==> src/rtl/seq_logic_unit_pkg.sv <==
// Shared definitions for the multicycle logic unit: op encodings, FSM states, index sizing.
package seq_logic_unit_pkg;

   typedef enum logic [1:0] {
      SLU_OP_AND  = 2'b00,
      SLU_OP_OR   = 2'b01,
      SLU_OP_XOR  = 2'b10,
      SLU_OP_XNOR = 2'b11
   } slu_op_e;

   typedef enum logic [1:0] {
      ST_IDLE = 2'b00,
      ST_RUN  = 2'b01,
      ST_DONE = 2'b10
   } slu_state_e;

   // Chunk index needs at least one bit even when there is a single chunk.
   function automatic int unsigned idx_width(input int unsigned num_chunks);
      return (num_chunks > 1) ? $clog2(num_chunks) : 1;
   endfunction

endpackage

==> src/rtl/seq_logic_unit_logic_slice.sv <==
// Combinational CHUNK-bit bitwise operator: y = op(a, b); zero latency, no handshake.
module logic_slice
   import seq_logic_unit_pkg::*;
#(
   parameter int CHUNK = 8
) (
   input  slu_op_e          op_i,
   input  logic [CHUNK-1:0] a_i,
   input  logic [CHUNK-1:0] b_i,
   output logic [CHUNK-1:0] y_o
);

   always_comb begin
      y_o = '0;
      case (op_i)
         SLU_OP_AND:  y_o = a_i & b_i;
         SLU_OP_OR:   y_o = a_i | b_i;
         SLU_OP_XOR:  y_o = a_i ^ b_i;
         SLU_OP_XNOR: y_o = ~(a_i ^ b_i);
         default:     y_o = '0;
      endcase
   end

endmodule

==> src/rtl/seq_logic_unit.sv <==
// Multicycle AND/OR/XOR/XNOR unit, CHUNK bits per cycle; done pulses WIDTH/CHUNK+1 cycles after start.
// start is only taken in IDLE/DONE and ignored while busy; SLU_PARITY_EN adds the parity output.
module seq_logic_unit
   import seq_logic_unit_pkg::*;
#(
   parameter int WIDTH = 32,
   parameter int CHUNK = 8
) (
   input  logic             clk_i,
   input  logic             rst_i,
   input  logic             start_i,
   input  logic [1:0]       op_i,
   input  logic [WIDTH-1:0] a_i,
   input  logic [WIDTH-1:0] b_i,
   output logic             busy_o,
   output logic             done_o,
   output logic [WIDTH-1:0] result_o,
`ifdef SLU_PARITY_EN
   output logic             zero_o,
   output logic             parity_o
`else
   output logic             zero_o
`endif
);

   localparam int NUM_CHUNKS = WIDTH / CHUNK;
   localparam int IDX_W      = idx_width(NUM_CHUNKS);
   localparam logic [IDX_W-1:0] LAST_IDX = IDX_W'(NUM_CHUNKS - 1);

   slu_state_e state_q, state_d;
   logic [IDX_W-1:0] idx_q, idx_d;
   slu_op_e op_q, op_d;
   // Chunk-major views so the idx-selected slice is a plain array index.
   logic [NUM_CHUNKS-1:0][CHUNK-1:0] a_q, a_d, b_q, b_d, result_q, result_d;
   logic zero_q, zero_d;
   logic [CHUNK-1:0] slice_y;
`ifdef SLU_PARITY_EN
   logic acc_q, acc_d, parity_q, parity_d;
`endif

   logic_slice #(.CHUNK(CHUNK)) u_slice (
      .op_i (op_q),
      .a_i  (a_q[idx_q]),
      .b_i  (b_q[idx_q]),
      .y_o  (slice_y)
   );

   always_ff @(posedge clk_i or posedge rst_i) begin
      if (rst_i) begin
         state_q  <= ST_IDLE;
         idx_q    <= '0;
         op_q     <= SLU_OP_AND;
         a_q      <= '0;
         b_q      <= '0;
         result_q <= '0;
         zero_q   <= 1'b0;
`ifdef SLU_PARITY_EN
         acc_q    <= 1'b0;
         parity_q <= 1'b0;
`endif
      end else begin
         state_q  <= state_d;
         idx_q    <= idx_d;
         op_q     <= op_d;
         a_q      <= a_d;
         b_q      <= b_d;
         result_q <= result_d;
         zero_q   <= zero_d;
`ifdef SLU_PARITY_EN
         acc_q    <= acc_d;
         parity_q <= parity_d;
`endif
      end
   end

   always_comb begin
      state_d  = state_q;
      idx_d    = idx_q;
      op_d     = op_q;
      a_d      = a_q;
      b_d      = b_q;
      result_d = result_q;
      zero_d   = zero_q;
`ifdef SLU_PARITY_EN
      acc_d    = acc_q;
      parity_d = parity_q;
`endif
      case (state_q)
         ST_IDLE, ST_DONE: begin
            if (start_i) begin
               op_d     = slu_op_e'(op_i);
               a_d      = a_i;
               b_d      = b_i;
               idx_d    = '0;
               result_d = '0;
               zero_d   = 1'b0;
`ifdef SLU_PARITY_EN
               acc_d    = 1'b0;
               parity_d = 1'b0;
`endif
               state_d  = ST_RUN;
            end else begin
               state_d  = ST_IDLE;
            end
         end
         ST_RUN: begin
            result_d[idx_q] = slice_y;
`ifdef SLU_PARITY_EN
            acc_d = acc_q ^ (^slice_y);
`endif
            if (idx_q == LAST_IDX) begin
               // Flags are taken from the fully assembled result, including this last slice.
               zero_d  = (result_d == '0);
`ifdef SLU_PARITY_EN
               parity_d = acc_q ^ (^slice_y);
`endif
               idx_d   = '0;
               state_d = ST_DONE;
            end else begin
               idx_d = idx_q + 1'b1;
            end
         end
         default: state_d = ST_IDLE;
      endcase
   end

   assign busy_o   = (state_q == ST_RUN);
   assign done_o   = (state_q == ST_DONE);
   assign result_o = result_q;
   assign zero_o   = zero_q;
`ifdef SLU_PARITY_EN
   assign parity_o = parity_q;
`endif

endmodule

==> config.mk <==
export PLATFORM = ihp-sg13g2
export DESIGN_NAME = seq_logic_unit
export DESIGN_NICKNAME = d
export VERILOG_FILES = /design/src/rtl/seq_logic_unit_pkg.sv /design/src/rtl/seq_logic_unit_logic_slice.sv /design/src/rtl/seq_logic_unit.sv
export SDC_FILE = /design/constraint.sdc
export NUM_CORES = 1
export LEC_CHECK = 0
export BUFFER_PORTS_ARGS = -buffer_cell sg13g2_buf_2
export CORE_AREA = 18 18 155 158
export CTS_CLUSTER_DIAMETER = 40
export DETAILED_ROUTE_END_ITERATION = 8
export DIE_AREA = 0 0 173 176
export GPL_ROUTABILITY_DRIVEN = 0
export PLACE_DENSITY = 0.77
export SKIP_LAST_GASP = 1
export SYNTH_ARGS = -nofsm -noshare
export SYNTH_HDL_FRONTEND = slang
export SYNTH_SLANG_ARGS = --single-unit
==> constraint.sdc <==
create_clock -name clk_i -period 2 [get_ports clk_i]
set_input_delay 0.2 -clock clk_i [delete_from_list [all_inputs] [get_ports clk_i]]
set_output_delay 0.2 -clock clk_i [all_outputs]
set_load 0.005 [all_outputs]
==> results of run 1 <==
[cells by family (layout without fill, tap and decap cells)]
family | after synthesis | in the layout | synth area share, %
xor gates and xnor gates | 8 | 8 | 1.262
muxes | 82 | 82 | 19.64
AOI/OAI and AO/OA | 71 | 71 | 7.747
DFF | 103 | 103 | 54.83
and+or+nand+nor | 124 | 124 | 11.95
buffers and inverters | 42 | 196 | 4.574
[cells in the mapped netlist (all sizes together)]
cell type,number,area [um^2]
mux2,66,1198
nand2,31,225.0
xnor2,2,29.03
nand2b,3,27.22
xor2,6,87.09
o21ai,52,471.7
dfrbpq,103,5046
a22oi,4,43.39
nor2,16,119.8
buf,34,375.6
mux4,16,609.6
or3,8,101.6
a21o,2,25.40
nor2b,3,27.22
a221oi,8,116.1
nor4,4,54.43
nand3,45,408.2
a21oi,5,56.25
and2,3,27.22
nor3,7,63.50
and4,1,14.52
nand4,2,21.77
inv,8,45.36
or2,1,9.072
[metal layers]
| layer | vias to the layer above | GRT usage (%) |
|---|---|---|
| Metal1 | 1973 | - |
| Metal2 | 1743 | 20.85 |
| Metal3 | 121 | 13.40 |
| Metal4 | 0 | 0.08991 |
| Metal5 | - | 0 |
[worst max-delay path: stages, from the launching register on]
cell	delay, ns
dfrbpq_1	0.20
buf_8	0.11
buf_1	0.13
mux4_1	0.30
o21ai_1	0.13
nand2_1	0.08
a221oi_1	0.23
a221oi_1	0.16
nor4_2	0.16
nand4_1	0.12
o21ai_1	0.09
[placed cells by master, fill, tap and decap left out, drive strengths merged]
cell type    Yosys  routed
nor4             4       4
o21ai           52      52
xnor2            2       2
nor2b            3       3
mux2            66      66
nor2            16      16
nor3             7       7
dlygate4sd3      0       1
a221oi           8       8
dfrbpq         103     103
inv              8      17
xor2             6       6
nand2b           3       3
or2              1       1
nand4            2       2
a21oi            5       5
and4             1       1
mux4            16      16
nand3           45      45
a21o             2       2
and2             3       3
nand2           31      31
a22oi            4       4
buf             34     178
or3              8       8
[area by class of cell]
class / count / share of cell area (%)
clock buffers: 17 / 3.670
repair buffers: 162 / 13.20
multi-input cells: 285 / 34.98
flip-flops and latches: 103 / 47.25
inverters: 8 / 0.4417
clock inverters: 9 / 0.4587
[path summary, 6_finish.rpt]
kind / cells after the start / slack (ns) / endpoint / startpoint
min in group asynchronous: 2 / 0.13 / result_o[15]$_DFFE_PP0P_ / rst_i
min reg2reg: 2 / 0.29 / result_o[28]$_DFFE_PP0P_ / result_o[28]$_DFFE_PP0P_
min: 3 / 0.03 / op_q[0]$_DFFE_PP0P_ / op_i[0]
max: 10 / 0.16 / zero_o$_DFFE_PP0P_ / idx_q[0]$_DFFE_PP0P_
max in group asynchronous: 5 / 1.21 / b_q[19]$_DFFE_PP0P_ / rst_i
max reg2reg: 10 / 0.16 / zero_o$_DFFE_PP0P_ / idx_q[0]$_DFFE_PP0P_
[report_power, final]
group	internal [mW]	total (mW)	switching, mW
Clock	0.618	1.12	0.501
Combinational	1.59	3.33	1.74
Sequential	4.02	4.43	0.412
[per-stage QoR]
stage	utilization, %	hold slack, ns	cells
floorplan	-	0.2741	430
global placement	55.09	0.2817	557
detailed placement	55.09	0.2814	557
CTS	57.46	0.02146	583
global route	57.57	0.005279	584
finish	57.57	0.02618	584
[registers in the layout, indices dropped and copies added, names as in the netlist]
register	count
idx_q	2
op_q	2
result_o	32
zero_o	1
state_q	2
b_q	32
a_q	32
[repair_timing]
item	4_1_cts	5_1_grt
resized for setup	0	2
endpoints found under the setup margin	0	1
hold endpoints to repair	0	1
hold buffers	0	1
==> run summary, run 1 <==
Antenna violations before repair: 0
Final setup margin: 0.1577 ns
Fillcell total: 978
Worst setup path class: register to register
Core Rows: 36
Highest Signal Layer: Metal4
Synthesized area per cell: 21.40 um^2
Clock Sinks: 103
Design area: 10,680 um^2
Antenna viol nets, final: 0
Vert. Die Dim: 176 um
Violated checks: fanout limit
Final setup violation count: 0
Area Growth Syn to Fin: 16.05%
RSZ-0062 raised after global routing: false
Initial core utilization: 49.61%
Clock Tree Root: buf_4
Critical Path RT: 2.22 ns
F_max: 542.8 MHz
CTS tree: built
Vias in the first global route: 3,983
Final setup TNS: 0 ns
Largest net degree at the start of global routing: 17
Setup Fix Bufs, Post-CTS: 0
Max Slew Vio Count: 0
Diode count: 0
Die ar.: 30,450 um^2
CTS clk-pin slew, worst paths: 0.04 ns
Period minus WS final: 1.842 ns
Crit path arrival time: 2.06 ns
Pre-CTS setup slack: 0.1337 ns
Library cells used by synthesis: 32
Cell Area, Synth: 9203 um^2
CTS max path bufs: 2
# IOs: 104
Pre-Repair DR Iteration Count: 4
Slew headroom: 85.07%
Footprint of the multi-input gates: 3736 um^2
Sequential cell area: 5046 um^2
Worst-Skew Late Latency: 0.34 ns
Placement Cell Area: 10,220 um^2
CP Max Fanout: 8
Yosys warns: 1
Worst ir drop on vdd: 9955 uV
Crit. End Element: register
DR WL Metal3: 8500 um
Vias: 3,837
Metal4 routed WL: 871 um
Post-DP HPWL: 14,860 um
Final count of hold timing violations: 0
Pleak: 558.2 nW
Tapcell Cnt: 0
Core footprint: 18,550 um^2
DRT Wirelength: 18,510 um
Period Utilization, post-route: 92.11%
Power per cell area: 831.9 nW/um^2
Total Power: 8.884 mW
Share of cells above drive strength 1: 23.80%
Outcome: finished, violations left
Routed Metal2 length: 9135 um
Worst Clk Skew: 0.005241 ns
Post-Synthesis Net Count: 499
Htree depth: 4
Crit start category: register
Die W: 173 um
Final #Nets: 646
Worst slew pin tran: 0.3743 ns
First-pass GRT wire length: 28,750 um
Max_cap viols: 0
IO buf count: 103
Max-fanout violation count: 1
Synthesized instance count: 430
Sequential area share after synthesis: 54.83%
GRT Util Overall: 8.348%
Avg Vias per Cell: 6.570
FF+latch count, synth: 103
1st-iter DRT viols: 299
Grt ovf: 0
Clock buffer count from CTS: 17
Hold Crit Class: input port to register
WL per Instance: 31.69 um
Drc violations: 0
Power figures use the tool's default switching activity.
==> run 2, diff against run 1 <==
--- a/config.mk
+++ b/config.mk
@@ -6,12 +6,12 @@
 export NUM_CORES = 1
 export LEC_CHECK = 0
 export BUFFER_PORTS_ARGS = -buffer_cell sg13g2_buf_2
-export CORE_AREA = 18 18 155 158
+export CORE_AREA = 18 18 143 146
 export CTS_CLUSTER_DIAMETER = 40
 export DETAILED_ROUTE_END_ITERATION = 8
-export DIE_AREA = 0 0 173 176
+export DIE_AREA = 0 0 161 164
 export GPL_ROUTABILITY_DRIVEN = 0
-export PLACE_DENSITY = 0.77
+export PLACE_DENSITY = 0.87
 export SKIP_LAST_GASP = 1
 export SYNTH_ARGS = -nofsm -noshare
 export SYNTH_HDL_FRONTEND = slang
==> constraint.sdc (replaced) <==
create_clock -name clk_i -period 2.35 [get_ports clk_i]
set_input_delay 0.235 -clock clk_i [delete_from_list [all_inputs] [get_ports clk_i]]
set_output_delay 0.235 -clock clk_i [all_outputs]
set_load 0.005 [all_outputs]
==> run 2 against run 1 <==
Cell count decreased by 0.34%; via count grew 2.3%; critical path depth did not move; hold slack gained 0.044 ns; clock power fell by 15%; power down 15%; the run still ends with fanout limit unresolved; global-route usage up 1.2 points; combinational power fell by 15%; routed wire length shrank 0.11%; register-to-register slack improved by 0.12 ns; worst setup slack better by 0.12 ns; largest cell class unchanged.
==> run summary, run 2 (synthesis gave the netlist of run 1 again) <==
Outcome: finished, violations left
Violated checks: fanout limit
Critical Path Slowest Stage Cell: mux4_1
Share of cells above drive strength 1: 21.99%
Post-DP HPWL: 14,790 um
RSZ-0062 raised after global routing: false
Routed Metal2 length: 9285 um
Max Slew Vio Count: 0
Antenna viol nets, final: 0
Clock buffer count from CTS: 17
WL per Instance: 31.76 um
Post_cts resized: 0
Htree depth: 4
WHS Path Cells: 3
First-pass GRT wire length: 28,270 um
CP max stage delay: 0.37 ns
Max-fanout violation count: 1
Final #Nets: 644
R2R depth: 10
Hold Crit Class: input port to register
Max_cap viols: 0
Worst-Skew Late Latency: 0.34 ns
Pre-Repair DR Iteration Count: 4
Antenna violations before repair: 0
Vias in the first global route: 4,014
# IOs: 104
Hold-fix buffers at CTS: 0
Worst Clk Skew: 0.008483 ns
Crit path arrival time: 2.28 ns
Pleak: 382.2 nW
Most frequent cells in the layout: 106 x buf_2, 103 x dfrbpq_1, 66 x mux2_1
Worst ir drop on vdd: 11,310 uV
Critical Path RT: 2.56 ns
Die W: 161 um
1st-iter DRT viols: 296
CP Max Fanout: 7
Clock Tree Root: buf_4
Vert. Die Dim: 164 um
DR WL Metal3: 8084 um
Logic gate share of total power: 37.5%
Diode count: 0
Final count of hold timing violations: 0
Initial core utilization: 59.34%
Worst slew pin tran: 0.3619 ns
GRT Util Overall: 9.595%
F_max: 481.6 MHz
Fillcell total: 688
Period minus WS final: 2.076 ns
Flop pwr share: 49.9%
DRT Wirelength: 18,490 um
Area Growth Syn to Fin: 15.42%
Tapcell Cnt: 0
Setup Fix Bufs, Post-CTS: 0
Die ar.: 26,400 um^2
Clock power frac: 12.6%
Power Internal: 5.280 mW
Metal4 routed WL: 1103 um
Final setup violation count: 0
Core Rows: 33
Grt ovf: 0
Core footprint: 15,510 um^2
Fin Hold WS: 0.07010 ns
Cell-by-cell trace of the critical path: buf_1 -> mux4_1 -> o21ai_1 -> nand2_1 -> a221oi_1 -> buf_1 -> a21oi_1 -> o21ai_1 -> nand3_1 -> o21ai_1
CTS clk-pin slew, worst paths: 0.04 ns
Avg Vias per Cell: 6.746
Most common cell after layout, fill and taps aside: buf_2
Drc violations: 0
IO buf count: 103
Largest net degree at the start of global routing: 17
Worst setup path class: register to register
Crit. End Element: register
Sw frac: 30.20%
P_sw: 2.285 mW
Power per cell area: 712.3 nW/um^2
Final setup margin: 0.2737 ns
Final setup TNS: 0 ns
Clock Sinks: 103
Period Utilization, post-route: 88.35%
Pre-CTS setup slack: 0.3269 ns
CTS tree: built
CTS max path bufs: 2
Slew headroom: 85.57%
Vias: 3,926
Crit start category: register
Crit-path most repeated cell: o21ai_1
Total Power: 7.565 mW
-- run 2: area by class of cell --
cell class              instances  area, um^2  area share (%)
clock buffers                  17       391.9           3.690
multi-input cells             285        3736           35.17
inverters                       8       45.36          0.4271
repair buffers                160        1354           12.74
clock inverters                 9       48.99          0.4612
flip-flops and latches        103        5046           47.51
-- run 2: path summary, 6_finish.rpt --
check | end | slack, ns | from
max reg2reg | zero_o$_DFFE_PP0P_ | 0.27 | idx_q[0]$_DFFE_PP0P_
min | op_q[0]$_DFFE_PP0P_ | 0.07 | op_i[0]
max | zero_o$_DFFE_PP0P_ | 0.27 | idx_q[0]$_DFFE_PP0P_
max in group asynchronous | b_q[5]$_DFFE_PP0P_ | 1.38 | rst_i
min in group asynchronous | a_q[25]$_DFFE_PP0P_ | 0.26 | rst_i
min reg2reg | result_o[29]$_DFFE_PP0P_ | 0.29 | result_o[29]$_DFFE_PP0P_
-- run 2: through the flow --
step	cells	util (%)	area, um^2
after floorplan	430	-	9203
after global placement	556	65.65	10180
after detailed placement	556	65.65	10180
after CTS	582	68.49	10620
after global routing	582	68.49	10620
final	582	68.49	10620
-- run 2: layer usage --
layer / part of all wire (%) / track usage, % / vias to the layer above
Metal3: 44 / 14.53 / 170
Metal2: 50 / 24.68 / 1794
Metal1: - / - / 1960
Metal5: 0.065 / 0 / -
Metal4: 6.0 / 0.5821 / 2
-- run 2: power groups by stage --
stage	clock network (mW)	logic [mW]	registers (mW)
after detailed placement	0	2.79	3.80
after CTS	0.967	2.81	3.78
after floorplan	0	2.26	3.65
after global placement	0	2.65	3.77
final	0.954	2.83	3.78
after global routing	1.04	3.09	3.84
-- run 2: critical path: cells and delay by family, from the launching register on --
| kind | cells | cell delay (ns) |
|---|---|---|
| AOI/OAI and AO/OA | 5 | 0.64 |
| buffers and inverters | 2 | 0.50 |
| DFF | 1 | 0.25 |
| muxes | 1 | 0.37 |
| and+or+nand+nor | 2 | 0.19 |
==> run 3, diff against run 2 <==
--- a/config.mk
+++ b/config.mk
@@ -6,12 +6,13 @@
 export NUM_CORES = 1
 export LEC_CHECK = 0
 export BUFFER_PORTS_ARGS = -buffer_cell sg13g2_buf_2
-export CORE_AREA = 18 18 143 146
+export CAP_MARGIN = 20
+export CORE_AREA = 18 18 113 186
 export CTS_CLUSTER_DIAMETER = 40
 export DETAILED_ROUTE_END_ITERATION = 8
-export DIE_AREA = 0 0 161 164
+export DIE_AREA = 0 0 131 204
 export GPL_ROUTABILITY_DRIVEN = 0
-export PLACE_DENSITY = 0.87
+export PLACE_DENSITY = 0.86
 export SKIP_LAST_GASP = 1
 export SYNTH_ARGS = -nofsm -noshare
 export SYNTH_HDL_FRONTEND = slang
==> run 3 against run 2 <==
The run still ends with fanout limit unresolved; critical path depth unchanged; first-iteration DRC count shrank 6.4%; power rose by 7.6%; sequential cell count is the same; count of clock-buffer cells in the layout is the same; highest routed layer unchanged.
==> run summary, run 3 (synthesis gave the netlist of run 1 again) <==
Outcome: finished, violations left
Violated checks: fanout limit
Antenna viol nets, final: 0
Die W: 131 um
Power per cell area: 736.6 nW/um^2
Flop pwr share: 46.5%
Vias: 3,965
Critical Path Slowest Stage Cell: a221oi_1
Vias in the first global route: 4,054
Max Slew Vio Count: 0
DR WL Metal3: 7339 um
Antenna violations before repair: 0
Clock Sinks: 103
Final count of hold timing violations: 0
Max_cap viols: 0
CTS tree: built
Clock buffer count from CTS: 17
GRT Util Overall: 9.790%
Post_cts resized: 0
Routed Metal2 length: 10,170 um
DRT Wirelength: 18,510 um
WL per Instance: 31.27 um
F_max: 503.6 MHz
Worst Clk Skew: 0.007255 ns
CP max stage delay: 0.35 ns
Pre-Repair DR Iteration Count: 4
Power Internal: 5.804 mW
Metal4 routed WL: 985 um
CTS max path bufs: 2
Logic gate share of total power: 34.7%
Clock power frac: 18.8%
Critical Path RT: 2.52 ns
Area Growth Syn to Fin: 20.09%
Slew headroom: 81.49%
IO buf count: 103
Core footprint: 15,730 um^2
Largest net degree at the start of global routing: 17
Crit-path most repeated cell: o21ai_1
Fillcell total: 672
Hold-fix buffers at CTS: 0
Max-fanout violation count: 1
Crit start category: register
Period minus WS final: 1.986 ns
Avg Vias per Cell: 6.698
Most common cell after layout, fill and taps aside: buf_2
Most frequent cells in the layout: 106 x buf_2, 103 x dfrbpq_1, 66 x mux2_1
1st-iter DRT viols: 277
CTS clk-pin slew, worst paths: 0.03 ns
Hold Crit Class: input port to register
Crit path arrival time: 2.15 ns
Setup Fix Bufs, Post-CTS: 0
Fin util: 70.27%
CP Max Fanout: 7
Pleak: 379.4 nW
Sw frac: 28.70%
Worst ir drop on vdd: 11,780 uV
Final setup TNS: 0 ns
Worst setup path class: register to register
Grt ovf: 0
Final #Nets: 654
P_sw: 2.336 mW
Period Utilization, post-route: 84.49%
Worst slew pin tran: 0.4642 ns
Vert. Die Dim: 204 um
First-pass GRT wire length: 28,620 um
Htree depth: 4
Fin Hold WS: 0.1241 ns
Worst-Skew Late Latency: 0.30 ns
# IOs: 104
Post-DP HPWL: 14,780 um
Drc violations: 0
Tapcell Cnt: 0
Cell-by-cell trace of the critical path: buf_1 -> mux4_1 -> o21ai_1 -> nand2_1 -> a221oi_1 -> buf_1 -> nand2_1 -> o21ai_1 -> nand3_1 -> o21ai_1
Share of cells above drive strength 1: 21.62%
Core Rows: 44
Crit. End Element: register
Diode count: 0
Clock Tree Root: buf_8
Sequential cell area: 5046 um^2
Initial core utilization: 58.51%
Final setup violation count: 0
Footprint of the multi-input gates: 3736 um^2
RSZ-0062 raised after global routing: false
Die ar.: 26,720 um^2
-- run 3: cell count changes in the layout (fill, tap and decap cells not counted) --
cell | before | now
buf_1 | 54 | 64
buf_16 | 0 | 16
buf_4 | 1 | 0
buf_8 | 16 | 1
-- run 3: final cells by class --
cell class	count	area share (%)
repair buffers	170	12.90
flip-flops and latches	103	45.66
multi-input cells	285	33.80
clock buffers	17	6.781
clock inverters	9	0.4433
inverters	8	0.4104
-- run 3: power by group through the flow --
stage	logic [mW]	registers (mW)	clock network [mW]
after global routing	3.10	3.85	1.61
after floorplan	2.26	3.65	0
after detailed placement	2.79	3.81	0
after CTS	2.81	3.80	1.55
after global placement	2.68	3.78	0
final	2.82	3.79	1.53
-- run 3: final timing paths --
path / startpoint / to / slack [ns] / depth (start not counted)
max: idx_q[1]$_DFFE_PP0P_ / zero_o$_DFFE_PP0P_ / 0.36 / 10
min: op_i[0] / op_q[0]$_DFFE_PP0P_ / 0.12 / 3
max reg2reg: idx_q[1]$_DFFE_PP0P_ / zero_o$_DFFE_PP0P_ / 0.36 / 10
min reg2reg: result_o[28]$_DFFE_PP0P_ / result_o[28]$_DFFE_PP0P_ / 0.29 / 2
max in group asynchronous: rst_i / a_q[9]$_DFFE_PP0P_ / 1.30 / 5
min in group asynchronous: rst_i / result_o[9]$_DFFE_PP0P_ / 0.39 / 3
-- run 3: critical path: cells and delay by family (launching register included) --
kind / cells / cell delay [ns]
mux: 1 / 0.22
flops: 1 / 0.30
simple gates: 3 / 0.23
compound gates: 4 / 0.69
buf+inv: 2 / 0.41
-- run 3: per-stage QoR --
| stage | power (mW) | instance area [um^2] | cells | worst slack (ns) |
|---|---|---|---|---|
| floorplan | 5.907 | 9203 | 430 | 0.1354 |
| global placement | 6.459 | 10250 | 566 | 0.4652 |
| detailed placement | 6.599 | 10250 | 566 | 0.3780 |
| CTS | 8.152 | 11050 | 592 | 0.3663 |
| global route | 8.567 | 11050 | 592 | 0.1764 |
| finish | 8.140 | 11050 | 592 | 0.3644 |
-- run 3: layer usage --
metal   share of wire [%]  up-vias  track usage, %
Metal3                 40      151           13.50
Metal4                5.3        4          0.5474
Metal5              0.092        -               0
Metal2                 55     1822           26.96
Metal1                  -     1988               -
